===== config.mk =====
export PLATFORM = asap7
export DESIGN_NAME = csv_sfifo_fwft
export DESIGN_NICKNAME = d
export VERILOG_FILES = /design/src/rtl/csv_sfifo_fwft.sv
export SDC_FILE = /design/constraint.sdc
export NUM_CORES = 1
export LEC_CHECK = 0
export BUFFER_PORTS_ARGS = -buffer_cell BUFx2_ASAP7_75t_R
export CAP_MARGIN = 5
export CORE_ASPECT_RATIO = 2
export CORE_MARGIN = 2.5
export CORE_UTILIZATION = 45
export CORNER = BC
export DETAILED_ROUTE_END_ITERATION = 8
export PLACE_DENSITY = 0.66
export SLEW_MARGIN = 10
export SYNTH_ARGS = -nofsm -noshare
export SYNTH_HDL_FRONTEND = slang
export SYNTH_SLANG_ARGS = --single-unit

===== constraint.sdc =====
# times in ps, capacitances in fF
create_clock -name clk -period 280 [get_ports clk]
set_input_delay 56 -clock clk [delete_from_list [all_inputs] [get_ports clk]]
set_output_delay 56 -clock clk [all_outputs]
set_load 2 [all_outputs]

===== src/rtl/csv_sfifo_fwft.sv =====
// csv_sfifo_fwft: synchronous first-word-fall-through FIFO. Storage is a
// single-clock 1R1W memory whose registered read port is the output stage.
// Ports: clk, resetn (async active-low); write side wdata/i_wreq/o_wready;
// read side rdata/o_rvalid/i_rreq; status o_count, o_full, o_empty,
// o_almost_full, o_almost_empty; errors i_err_clr, o_overflow, o_underflow.
// Optional feature macro: CSV_SFIFO_FWFT_ERR_EN enables the sticky error flags.
module csv_sfifo_fwft #(
   parameter int WIDTH      = 8,
   parameter int DEPTH      = 32,
   parameter int ADDR_WIDTH = $clog2(DEPTH),
   parameter int AFULL_TH   = DEPTH - 2,
   parameter int AEMPTY_TH  = 1
) (
   input  logic                  clk,
   input  logic                  resetn,
   input  logic [WIDTH-1:0]      wdata,
   input  logic                  i_wreq,
   output logic                  o_wready,
   output logic [WIDTH-1:0]      rdata,
   output logic                  o_rvalid,
   input  logic                  i_rreq,
   output logic [ADDR_WIDTH:0]   o_count,
   output logic                  o_full,
   output logic                  o_empty,
   output logic                  o_almost_full,
   output logic                  o_almost_empty,
   input  logic                  i_err_clr,
   output logic                  o_overflow,
   output logic                  o_underflow
);

   localparam int CW = ADDR_WIDTH + 1;
   localparam logic [CW-1:0] FULL_C = CW'(DEPTH);
   localparam logic [CW-1:0] AF_C   = CW'(AFULL_TH);
   localparam logic [CW-1:0] AE_C   = CW'(AEMPTY_TH);
   localparam logic [ADDR_WIDTH-1:0] LAST = ADDR_WIDTH'(DEPTH - 1);

   logic [WIDTH-1:0]      mem [DEPTH];
   logic [ADDR_WIDTH-1:0] wptr;
   logic [ADDR_WIDTH-1:0] rptr;
   logic [CW-1:0]         count;
   logic [CW-1:0]         unread;
   logic                  rvalid;
   logic [WIDTH-1:0]      rdata_q;
   logic                  push;
   logic                  pop;
   logic                  rd;

   assign o_full         = (count == FULL_C);
   assign o_empty        = (count == '0);
   assign o_almost_full  = (count >= AF_C);
   assign o_almost_empty = (count <= AE_C);
   assign o_wready       = ~o_full;
   assign o_count        = count;
   assign o_rvalid       = rvalid;
   assign rdata          = rdata_q;

   assign push = i_wreq & ~o_full;
   assign pop  = i_rreq & rvalid;

   // Words still in memory: the output stage holds one of the counted
   // entries whenever rvalid is set.
   assign unread = count - CW'(rvalid);
   assign rd     = (unread != '0) & (~rvalid | pop);

   // Memory array is not reset; writes are blocked while reset is held.
   always_ff @(posedge clk) begin
      if (push && resetn)
         mem[wptr] <= wdata;
   end

   always_ff @(posedge clk or negedge resetn) begin
      if (!resetn) begin
         wptr    <= '0;
         rptr    <= '0;
         count   <= '0;
         rvalid  <= 1'b0;
         rdata_q <= '0;
      end else begin
         if (push)
            wptr <= (wptr == LAST) ? '0 : wptr + 1'b1;
         if (rd) begin
            rptr    <= (rptr == LAST) ? '0 : rptr + 1'b1;
            rdata_q <= mem[rptr];
            rvalid  <= 1'b1;
         end else if (pop) begin
            rvalid  <= 1'b0;
         end
         unique case ({push, pop})
            2'b10:   count <= count + 1'b1;
            2'b01:   count <= count - 1'b1;
            default: count <= count;
         endcase
      end
   end

`ifdef CSV_SFIFO_FWFT_ERR_EN
   logic ovf_q;
   logic unf_q;

   // Setting takes priority over a same-cycle clear.
   always_ff @(posedge clk or negedge resetn) begin
      if (!resetn) begin
         ovf_q <= 1'b0;
         unf_q <= 1'b0;
      end else begin
         if (i_wreq && o_full)
            ovf_q <= 1'b1;
         else if (i_err_clr)
            ovf_q <= 1'b0;
         if (i_rreq && !rvalid)
            unf_q <= 1'b1;
         else if (i_err_clr)
            unf_q <= 1'b0;
      end
   end

   assign o_overflow  = ovf_q;
   assign o_underflow = unf_q;
`else
   logic unused_err_clr;
   assign unused_err_clr = i_err_clr;
   assign o_overflow     = 1'b0;
   assign o_underflow    = 1'b0;
`endif

endmodule


-- Word-level counts from Yosys, hierarchy flattened
Memory sizes are Yosys's and may differ from the RTL's. A register that Yosys moved wholly into a read port is not among the register bits.
Cells that the tools add are included.
- $add $sub $neg: 5
- magnitude comparators: 2
- equal/unequal tests: 5
- mux-type cells: 7
- bitwise gates (word level): 6
- reductions and logical operators: 6
- operators by type and width (cell ; number):
    case mux 6 bit (2 select lines) ; 1
    adder 5 x 1 -> 5 bit (second input constant) ; 2
    == test 5 bit (second input constant) ; 2
    2-to-1 mux 5 bit ; 2
    adder 6 x 1 -> 6 bit (second input constant) ; 1
    == test 6 bit (second input constant) ; 1
    >= comparator 6 x 5 -> 1 bit (second input constant) ; 1
    <= comparator 6 x 1 -> 1 bit (second input constant) ; 1
    zero test 6 bit ; 1
    nonzero test 6 bit ; 1
    subtractor 6 x 1 -> 6 bit ; 1
    subtractor 6 x 1 -> 6 bit (second input constant) ; 1
    2-to-1 mux 1 bit ; 4
    nonzero test 2 bit ; 2
    AND 1 bit ; 3
    == test 2 x 1 -> 1 bit (second input constant) ; 1
    == test 2 bit (second input constant) ; 1
    NOT 1 bit ; 2
    logical AND 1 bit ; 1
    zero test 1 bit ; 1
    bitwise OR 1 bit ; 1
- flip-flop bits (word level): 17
- bits in writable memories: 256
- output and inout bits: 22
- memories kept: 1
- memories (memory ; depth ; width ; rd ports ; clocked after memory_dff ; wr ports ; RTL line ; source):
    mem ; 32 ; 8 ; 1 ; 1 ; 1 ; 38 ; logic [WIDTH-1:0] mem [DEPTH];

-- Logic depth before layout (Yosys ltp)
Gate-level depths: netlist of the first run.
- word-level depth: 6
- gate-level depth with buffers: 9
- gate-level depth less buffers: 6

-- Worst setup path before layout of the first run
Ideal clock, no wire load.
- kind: register -> register
- start point: register count[2], in the netlist o_count[2]
- end point: register count[4], in the netlist o_count[4]
- data arrival time: 212.3 ps
- data required time: 265.3 ps
- slack: 53.0 ps
- stages on the path, launching flop included: 7
- path buffers: 0
- period minus slack after synthesis: 227.0 ps
- cell sequence: DFFASRHQNx1 AND5x2 AO21x2 AND3x1 XNOR2x2 AND2x2 XNOR2x2
- cells in the longest elaborated chain, start to end: 5
- elaborated cells on any way between the ends: 9
- RTL lines (what ; RTL line ; source):
    from (decl) ; 41 ; logic [CW-1:0] count;
    from (signal assigned) ; 90 ; 2'b10: count <= count + 1'b1;
    from (signal assigned) ; 91 ; 2'b01: count <= count - 1'b1;
    from (signal assigned) ; 92 ; default: count <= count;
    == test 6 bit ; 49 ; assign o_full = (count == FULL_C);
    NOT 1 bit ; 58 ; assign push = i_wreq & ~o_full;
    AND 1 bit ; 58 ;
    == test 2 x 1 -> 1 bit / == test 2 bit (equally long branches) ; 89 ; unique case ({push, pop})
    case mux 6 bit (2 select lines) / nonzero test 2 bit (equally long branches) ; - ;
Several ways; a longest one is shown, not always the timed one.
A chain may end at the register's enable or synchronous reset.

==> impl_summary.txt, run 1 <==
----------------------------------------------------
[Run status]
  Outcome ... finished, final reports clean

[STA]
  RSZ-0062 raised after global routing ... false
  Tcrit/Tclk final ... 98.8%
  Setup TNS ... 0 ps
  Tightest slew margin relative to the limit ... around 61%
  Post-route clock skew ... between 7 and 8 ps
  Actual slew at the worst max-slew pin ... 124 ps
  Peak Freq ... 3620 MHz
  Max-slew violation count ... 0
  Final hold violation count ... 0
  # setup viols final ... 0
  Time the final worst path needs with I/O delays and setup ... 277 ps
  Hold Slack ... between 2 and 3 ps

[Cells and area]
  Layout overhead on the synthesized area ... 4.70%
  Final Net Count ... 1507
  Count of antenna diodes in the layout ... 0
  Share of cells above drive strength 1 ... 21.2%

[Routing]
  WL final ... 4290 µm
  1st-iter DRT viols ... 297
  First-pass iteration count of the detailed router ... 4
  Total number of vias ... 12.6k
  DRC errors left ... 0
  Average wire per cell in the routed design ... 2.49 µm
  Via count normalized by instance count ... 7.32
  Remaining antenna violation count after routing ... 0

[Setup path]
  Highest fanout seen on the critical path ... 34
  Crit Path Category ... reg2reg
  Worst reg2reg path startpoint ... rptr[0]
  Sort of element at the start of the critical path ... register
  WP data arrival ... 339 ps
  Crit. End Element ... register
  Count of buffering cells on the critical path with inverters included ... 2
  Family of cells with the greatest summed delay on the critical path ... simple AND/OR/NAND/NOR gates
  Required time worst endpoint ... between 300 and 400 ps
  Register-to-register path setup slack ... 3 ps
  Cell seen most often among critical-path stages ... BUFx6f
  Critical path's largest stage delay ... roughly 55 ps
  Slowest-stage cell, CP ... DFFASRHQNx1
  Crit path from ... rptr[0]
  Cell Chain, Critical Path ... BUFx6f -> BUFx6f -> OA211x2 -> OR3x1 -> AND4x1 -> OR4x1 -> AO21x1

[Synth]
  Total of warnings raised by yosys ... 1
  Syn_area_per_cell ... 0.129 µm²
  Top-area cell type share of the netlist area ... between 30% and 40%
  Fraction of synthesized cell area in xor and xnor cells ... 1.24%
  Fraction of synthesis flops using an asynchronous set or reset pin ... ~8.9%
  Top area cells in the synthesized netlist ... DFFHQNx1, AO21x1, NOR2x1
  Post-synth top cells ... AO21x1, DFFHQNx1, NOR2x1
  Largest area contributor in the synthesized netlist ... DFFHQNx1
  Most frequent cell after synthesis ... AO21x1
  #FFs+latches synth ... 281
  Fraction of the mapped netlist area in compound gates ... 23.3%
  Combined area of all synthesized cells ... around 190 µm²
  Mapped Cells ... 1504
  Number of library cell types mapped by synthesis ... 44
  Proportion of synthesized chip area in sequential cells ... 43.3%
  Adder-cell share of the synthesized area ... 0%
  Main combinational cell family by area after synthesis ... simple AND/OR/NAND/NOR gates
  Dominant register cell in the synthesized netlist ... DFFHQNx1
  Post-synthesis share of cell area spent on and, or, nand and nor gates ... 24.7%

[Floorplanning]
  Vertical extent of the die ... 34.4 µm
  Standard-cell rows ... roughly 110
  Die area ... between 600 and 700 µm²
  Area of the core ... 427 µm²
  Floorplan die width ... 19.7 µm
  I/O pin cnt ... 35
  Initial Util ... 45.5%

[Clocking]
  Clock network latency to the later pin of the worst-skew pair ... 66 ps
  Max clock buf depth ... 3
  Post-CTS clock slew at the launch and capture registers of the worst setup and hold paths ... 22 ps
  Inserted Clock Buffers ... 15
  Number of cells upsized or downsized after cts ... 0
  CTS root buf ... BUFx8
  Postcts setup bufs ... 0
  Sink Count ... 281
  Number of H-tree branching levels ... 1
  Hold buffer count at CTS ... 0
  TritonCTS clock tree ... done

[Worst hold path]
  Hold Path Class ... in2async

[Job]
  MaxCap Viol Count ... 0

[Power]
  Leakage ... 118 nW
  Largest voltage drop on the vdd net ... 9.01 mV
  Power per unit of standard cell area ... about 40000 nW/µm²

[Global routing]
  Grt ovf ... 0
  Maximum number of pins on one net before global-route repair ... 61
  Wire length of the first global-routing pass ... 6420 µm
  Global-route total usage across every layer ... 7.42%
  Number of global-route vias before repair ... 11.4k

[Placed design]
  Buffers on Ports ... 31
  Placer congestion estimate ... 0.576
  Placed wire-length estimate after detailed placement ... between 2000 and 3000 µm

----------------------------------------------------
==> state kept, by name (all words and copies together) (netlist names) <==
register and count:
wptr 5, o_rvalid 1, rdata 8, rptr 5, mem 256, o_count 6
==> worst paths after layout <==
check | to | cells past startpoint
max in group asynchronous | rdata[3] | 2
min reg2reg | mem[1][1] | 2
max reg2reg | rdata[0] | 7
min in group clk | o_count[0] | 4
min | rdata[0] | 2
max | rdata[0] | 7
==> placed cells by master (no fill, tap or decap), types with 32 or more instances in the layout <==
cell type and instances:
AO21x1 296, DFFHQNx1 256, NOR2x1 243, NAND2x1 108, INVx1 107, OA211x2 87, AND2x2 60, OR3x1 33
BUFx2 32
==> worst register-to-register path, stage by stage, from the launching register on <==
cell and delay (ps):
DFFASRHQNx1 55, BUFx6f 25, BUFx6f 34, OA211x2 73
OR3x1 25, AND4x1 17, OR4x1 28, AO21x1 18
==> power by group <==
group	switching, W	total [W]	internal [W]
sequential	0.000586	0.00345	0.00287
combinational	0.00174	0.00369	0.00195
clock	0.000538	0.00106	0.000522
==> cell families after synthesis <==
group,count (synthesis)
compound gates,455
xor+xnor,15
buf+inv,225
flops,281
other cells,2
simple gates,526
==> per-stage QoR <==
stage | util [%] | worst slack [ps] | instance area, µm² | instances | total power, W
finish | 47.7 | 3.41 | 203 | 1718 | 0.00820
global route | 47.7 | 5.75 | 203 | 1718 | 0.00843
CTS | 47.7 | 10.6 | 203 | 1718 | 0.00820
detailed placement | 46.3 | 32.4 | 198 | 1693 | 0.00717
global placement | 46.3 | 28.5 | 198 | 1693 | 0.00714
floorplan | - | 53.0 | 195 | 1529 | 0.00668
==> routing by layer <==
metal | global-route usage (%) | wire, µm
M5 | 1.72 | 118
M3 | 17.4 | 2370
M6 | 0 | 0
M4 | 1.37 | 292
M7 | 0 | 0
M2 | 14.9 | 1500
==> final cells by class <==
cell class | count | area (µm²)
Fill cell | 2170 | 223
Multi-Input combinational cell | 996 | 95.6
Sequential cell | 281 | 84.1
Tap cell | 216 | 6.30
Timing Repair Buffer | 61 | 5.41
Clock buffer | 20 | 5.15
Inverter | 112 | 5.06
Tie cell | 27 | 1.18
Clock inverter | 5 | 0.671
No activity file was read; power rests on OpenSTA's default activity.
==> inputs of run 2 (changes only) <==
- HOLD_SLACK_MARGIN: unset -> 8.0
- PLACE_DENSITY: 0.66 -> 0.64
==> run 2 against run 1 <==
  * Critical path type is now reg2out
  * Fmax rose by 4.3%
  * Via count is 0.21% higher
  * Routed wire length grew 0.16%
  * Cell count about the same
  * Clock power decreased by 5%
==> impl_summary.txt, run 2 (same netlist as run 1, synthesis figures left out) <==
----------------------------------------------------
[Placed design]
  Placed wire-length estimate after detailed placement ... 2920 µm (-0.68%)
  Placer congestion estimate ... 0.580 (+0.76%)
  Buffers on Ports ... 31 (unchanged)

[Worst hold path]
  Hold Path Class ... in2async

[Cells and area]
  Most frequent cells in the layout ... AO21x1, DFFHQNx1, NOR2x1
  Layout overhead on the synthesized area ... 4.41%
  Commonest non-fill, non-tap cell in the layout ... AO21x1
  Largest register FFs ... 256 (unchanged)
  Finished Core Util ... 47.5% (-0.13 points)
  Register with the highest flop count ... mem
  Share of cells above drive strength 1 ... 21.4% (+0.12 points)
  Final Net Count ... 1508 (+0.066%)
  FILL cells ... 2181 (+0.51%)
  Count of antenna diodes in the layout ... 0 (unchanged)

[Routing]
  M3 Routed Length ... 2380 µm (+0.59%)
  First-pass iteration count of the detailed router ... 4 (unchanged)
  Via count normalized by instance count ... 7.33 (+0.16%)
  WL final ... 4290 µm (+0.16%)
  1st-iter DRT viols ... 260 (-12%)
  M4 WL post-DR ... 332 µm (+14%)
  M2 wire length ... 1490 µm (-0.66%)
  Remaining antenna violation count after routing ... 0 (unchanged)
  DRC errors left ... 0 (unchanged)
  Average wire per cell in the routed design ... 2.50 µm (+0.11%)
  Total number of vias ... 12.6k (+0.21%)

[Setup path]
  Crit. End Element ... output pin
  Crit Path Category ... reg2out
  Capture instance of the worst register-to-register path ... rptr[4]
  Slowest-stage cell, CP ... DFFASRHQNx1
  Critical path's largest stage delay ... 64 ps (+9 ps)
  Worst reg2reg path startpoint ... o_count[2]
  Highest fanout seen on the critical path ... 6 (-82%)
  Register-to-register path setup slack ... 29 ps (+26 ps)
  WP data arrival ... 209 ps (-130 ps)
  Cell Chain, Critical Path ... AND5x2 -> AND2x2 -> INVx1 -> BUFx2
  Worst reg-to-reg path cell count ... 6 (-1)
  Sort of element at the start of the critical path ... register
  Required time worst endpoint ... 224 ps (-119 ps)

[STA]
  Time the final worst path needs with I/O delays and setup ... 265 ps (-11.4 ps)
  Hold Slack ... 19.9 ps (+17.1 ps)
  Max-slew violation count ... 0 (unchanged)
  Tightest slew margin relative to the limit ... 56.3% (-5.0 points)
  Setup TNS ... 0 ps (unchanged)
  Tcrit/Tclk final ... 94.7% (-4.1 points)
  Actual slew at the worst max-slew pin ... 140 ps (+15.9 ps)
  Final hold violation count ... 0 (unchanged)
  RSZ-0062 raised after global routing ... false
  # setup viols final ... 0 (unchanged)
  Peak Freq ... 3770 MHz (+4.3%)
  Post-route clock skew ... 7.15 ps (-0.244 ps)

[Power]
  Power per unit of standard cell area ... 40100 nW/µm² (-0.43%)
  Leakage ... 118 nW (-0.38%)
  Largest voltage drop on the vdd net ... 9.80 mV (+8.7%)

[Floorplanning]
  I/O pin cnt ... 35 (unchanged)
  Vertical extent of the die ... 34.4 µm (unchanged)
  Die area ... 677 µm² (unchanged)
  Floorplan die width ... 19.7 µm (unchanged)
  Initial Util ... 45.5% (unchanged)
  Standard-cell rows ... 108 (unchanged)
  Area of the core ... 427 µm² (unchanged)

[Clocking]
  Number of H-tree branching levels ... 1 (unchanged)
  TritonCTS clock tree ... done
  Max clock buf depth ... 3 (unchanged)
  Clock network latency to the later pin of the worst-skew pair ... 66 ps (about the same)
  CTS root buf ... BUFx8
  Sink Count ... 281 (unchanged)
  Number of cells upsized or downsized after cts ... 0 (unchanged)
  Post-CTS clock slew at the launch and capture registers of the worst setup and hold paths ... 20 ps (-3 ps)
  Inserted Clock Buffers ... 14 (-1)

[Global routing]
  Global-route total usage across every layer ... 7.41% (about the same)
  Wire length of the first global-routing pass ... 6380 µm (-0.72%)
  Maximum number of pins on one net before global-route repair ... 59 (-3.3%)
  Grt ovf ... 0 (unchanged)
  Number of global-route vias before repair ... 11.2k (-2.0%)

[Job]
  MaxCap Viol Count ... 0 (unchanged)

[Run status]
  Outcome ... finished, final reports clean

----------------------------------------------------
## run 2: changes by cell type in the layout (fill, tap and decap cells not counted), sizes merged
cell     change
INV          -1
CKINVDC      -1
BUF          +3
## run 2: power breakdown
group          leakage [nW]  internal (W)  switching, W
registers              39.8       0.00287      0.000583
clock network          4.95      0.000489      0.000522
logic                  73.2       0.00195       0.00174
total                   118       0.00530       0.00284
## run 2: how the worst max path moves through the flow
stage                  to       start  depth (start not counted)  slack (ps)
6_report         o_wready  o_count[2]                          4          15
5_1_grt          o_wready  o_count[3]                          4           8
3_3_place_gp    mem[7][6]  o_count[2]                          5          38
3_5_place_dp     rdata[1]     rptr[1]                          7          37
2_1_floorplan  o_count[4]  o_count[2]                          6          53
4_1_cts          o_wready  o_count[2]                          4          12
## run 2: repair_timing
item                                   4_1_cts  5_1_grt
setup buffers                                0        0
hold buffers                                 1        0
endpoints found under the hold margin        7        0
## run 2: cell type report
class / count / area (µm²) / area share, %
clock buffers: 21 / 4.99 / 2.46
clock inverters: 3 / 0.219 / 0.108
inverters: 112 / 5.06 / 2.49
multi-input cells: 996 / 95.6 / 47.1
flip-flops and latches: 281 / 84.1 / 41.5
well taps: 216 / 6.30 / 3.10
tie cells: 27 / 1.18 / 0.582
repair buffers: 63 / 5.45 / 2.69
## run 2: worst max-delay path: cells and delay by family, from the launching register on
kind	cells	cell delay, ps
buf+inv	2	20
simple gates	2	59
flops	1	64
## run 2: metal layers
layer	part of all wire [%]	track usage [%]
M2	35	15.3
M6	0	0
M7	0	0
M4	7.7	1.39
M3	56	17.4
M5	1.9	1.26
## run 2: metrics by stage
stage | setup slack [ps] | area [µm²] | cells | power, W
3_5_place_dp | 37.3 | 198 | 1694 | 0.00717
6_report | 14.8 | 203 | 1719 | 0.00814
4_1_cts | 11.7 | 203 | 1719 | 0.00815
2_1_floorplan | 53.0 | 195 | 1529 | 0.00668
5_1_grt | 7.94 | 203 | 1719 | 0.00837
3_3_place_gp | 38.3 | 198 | 1694 | 0.00714
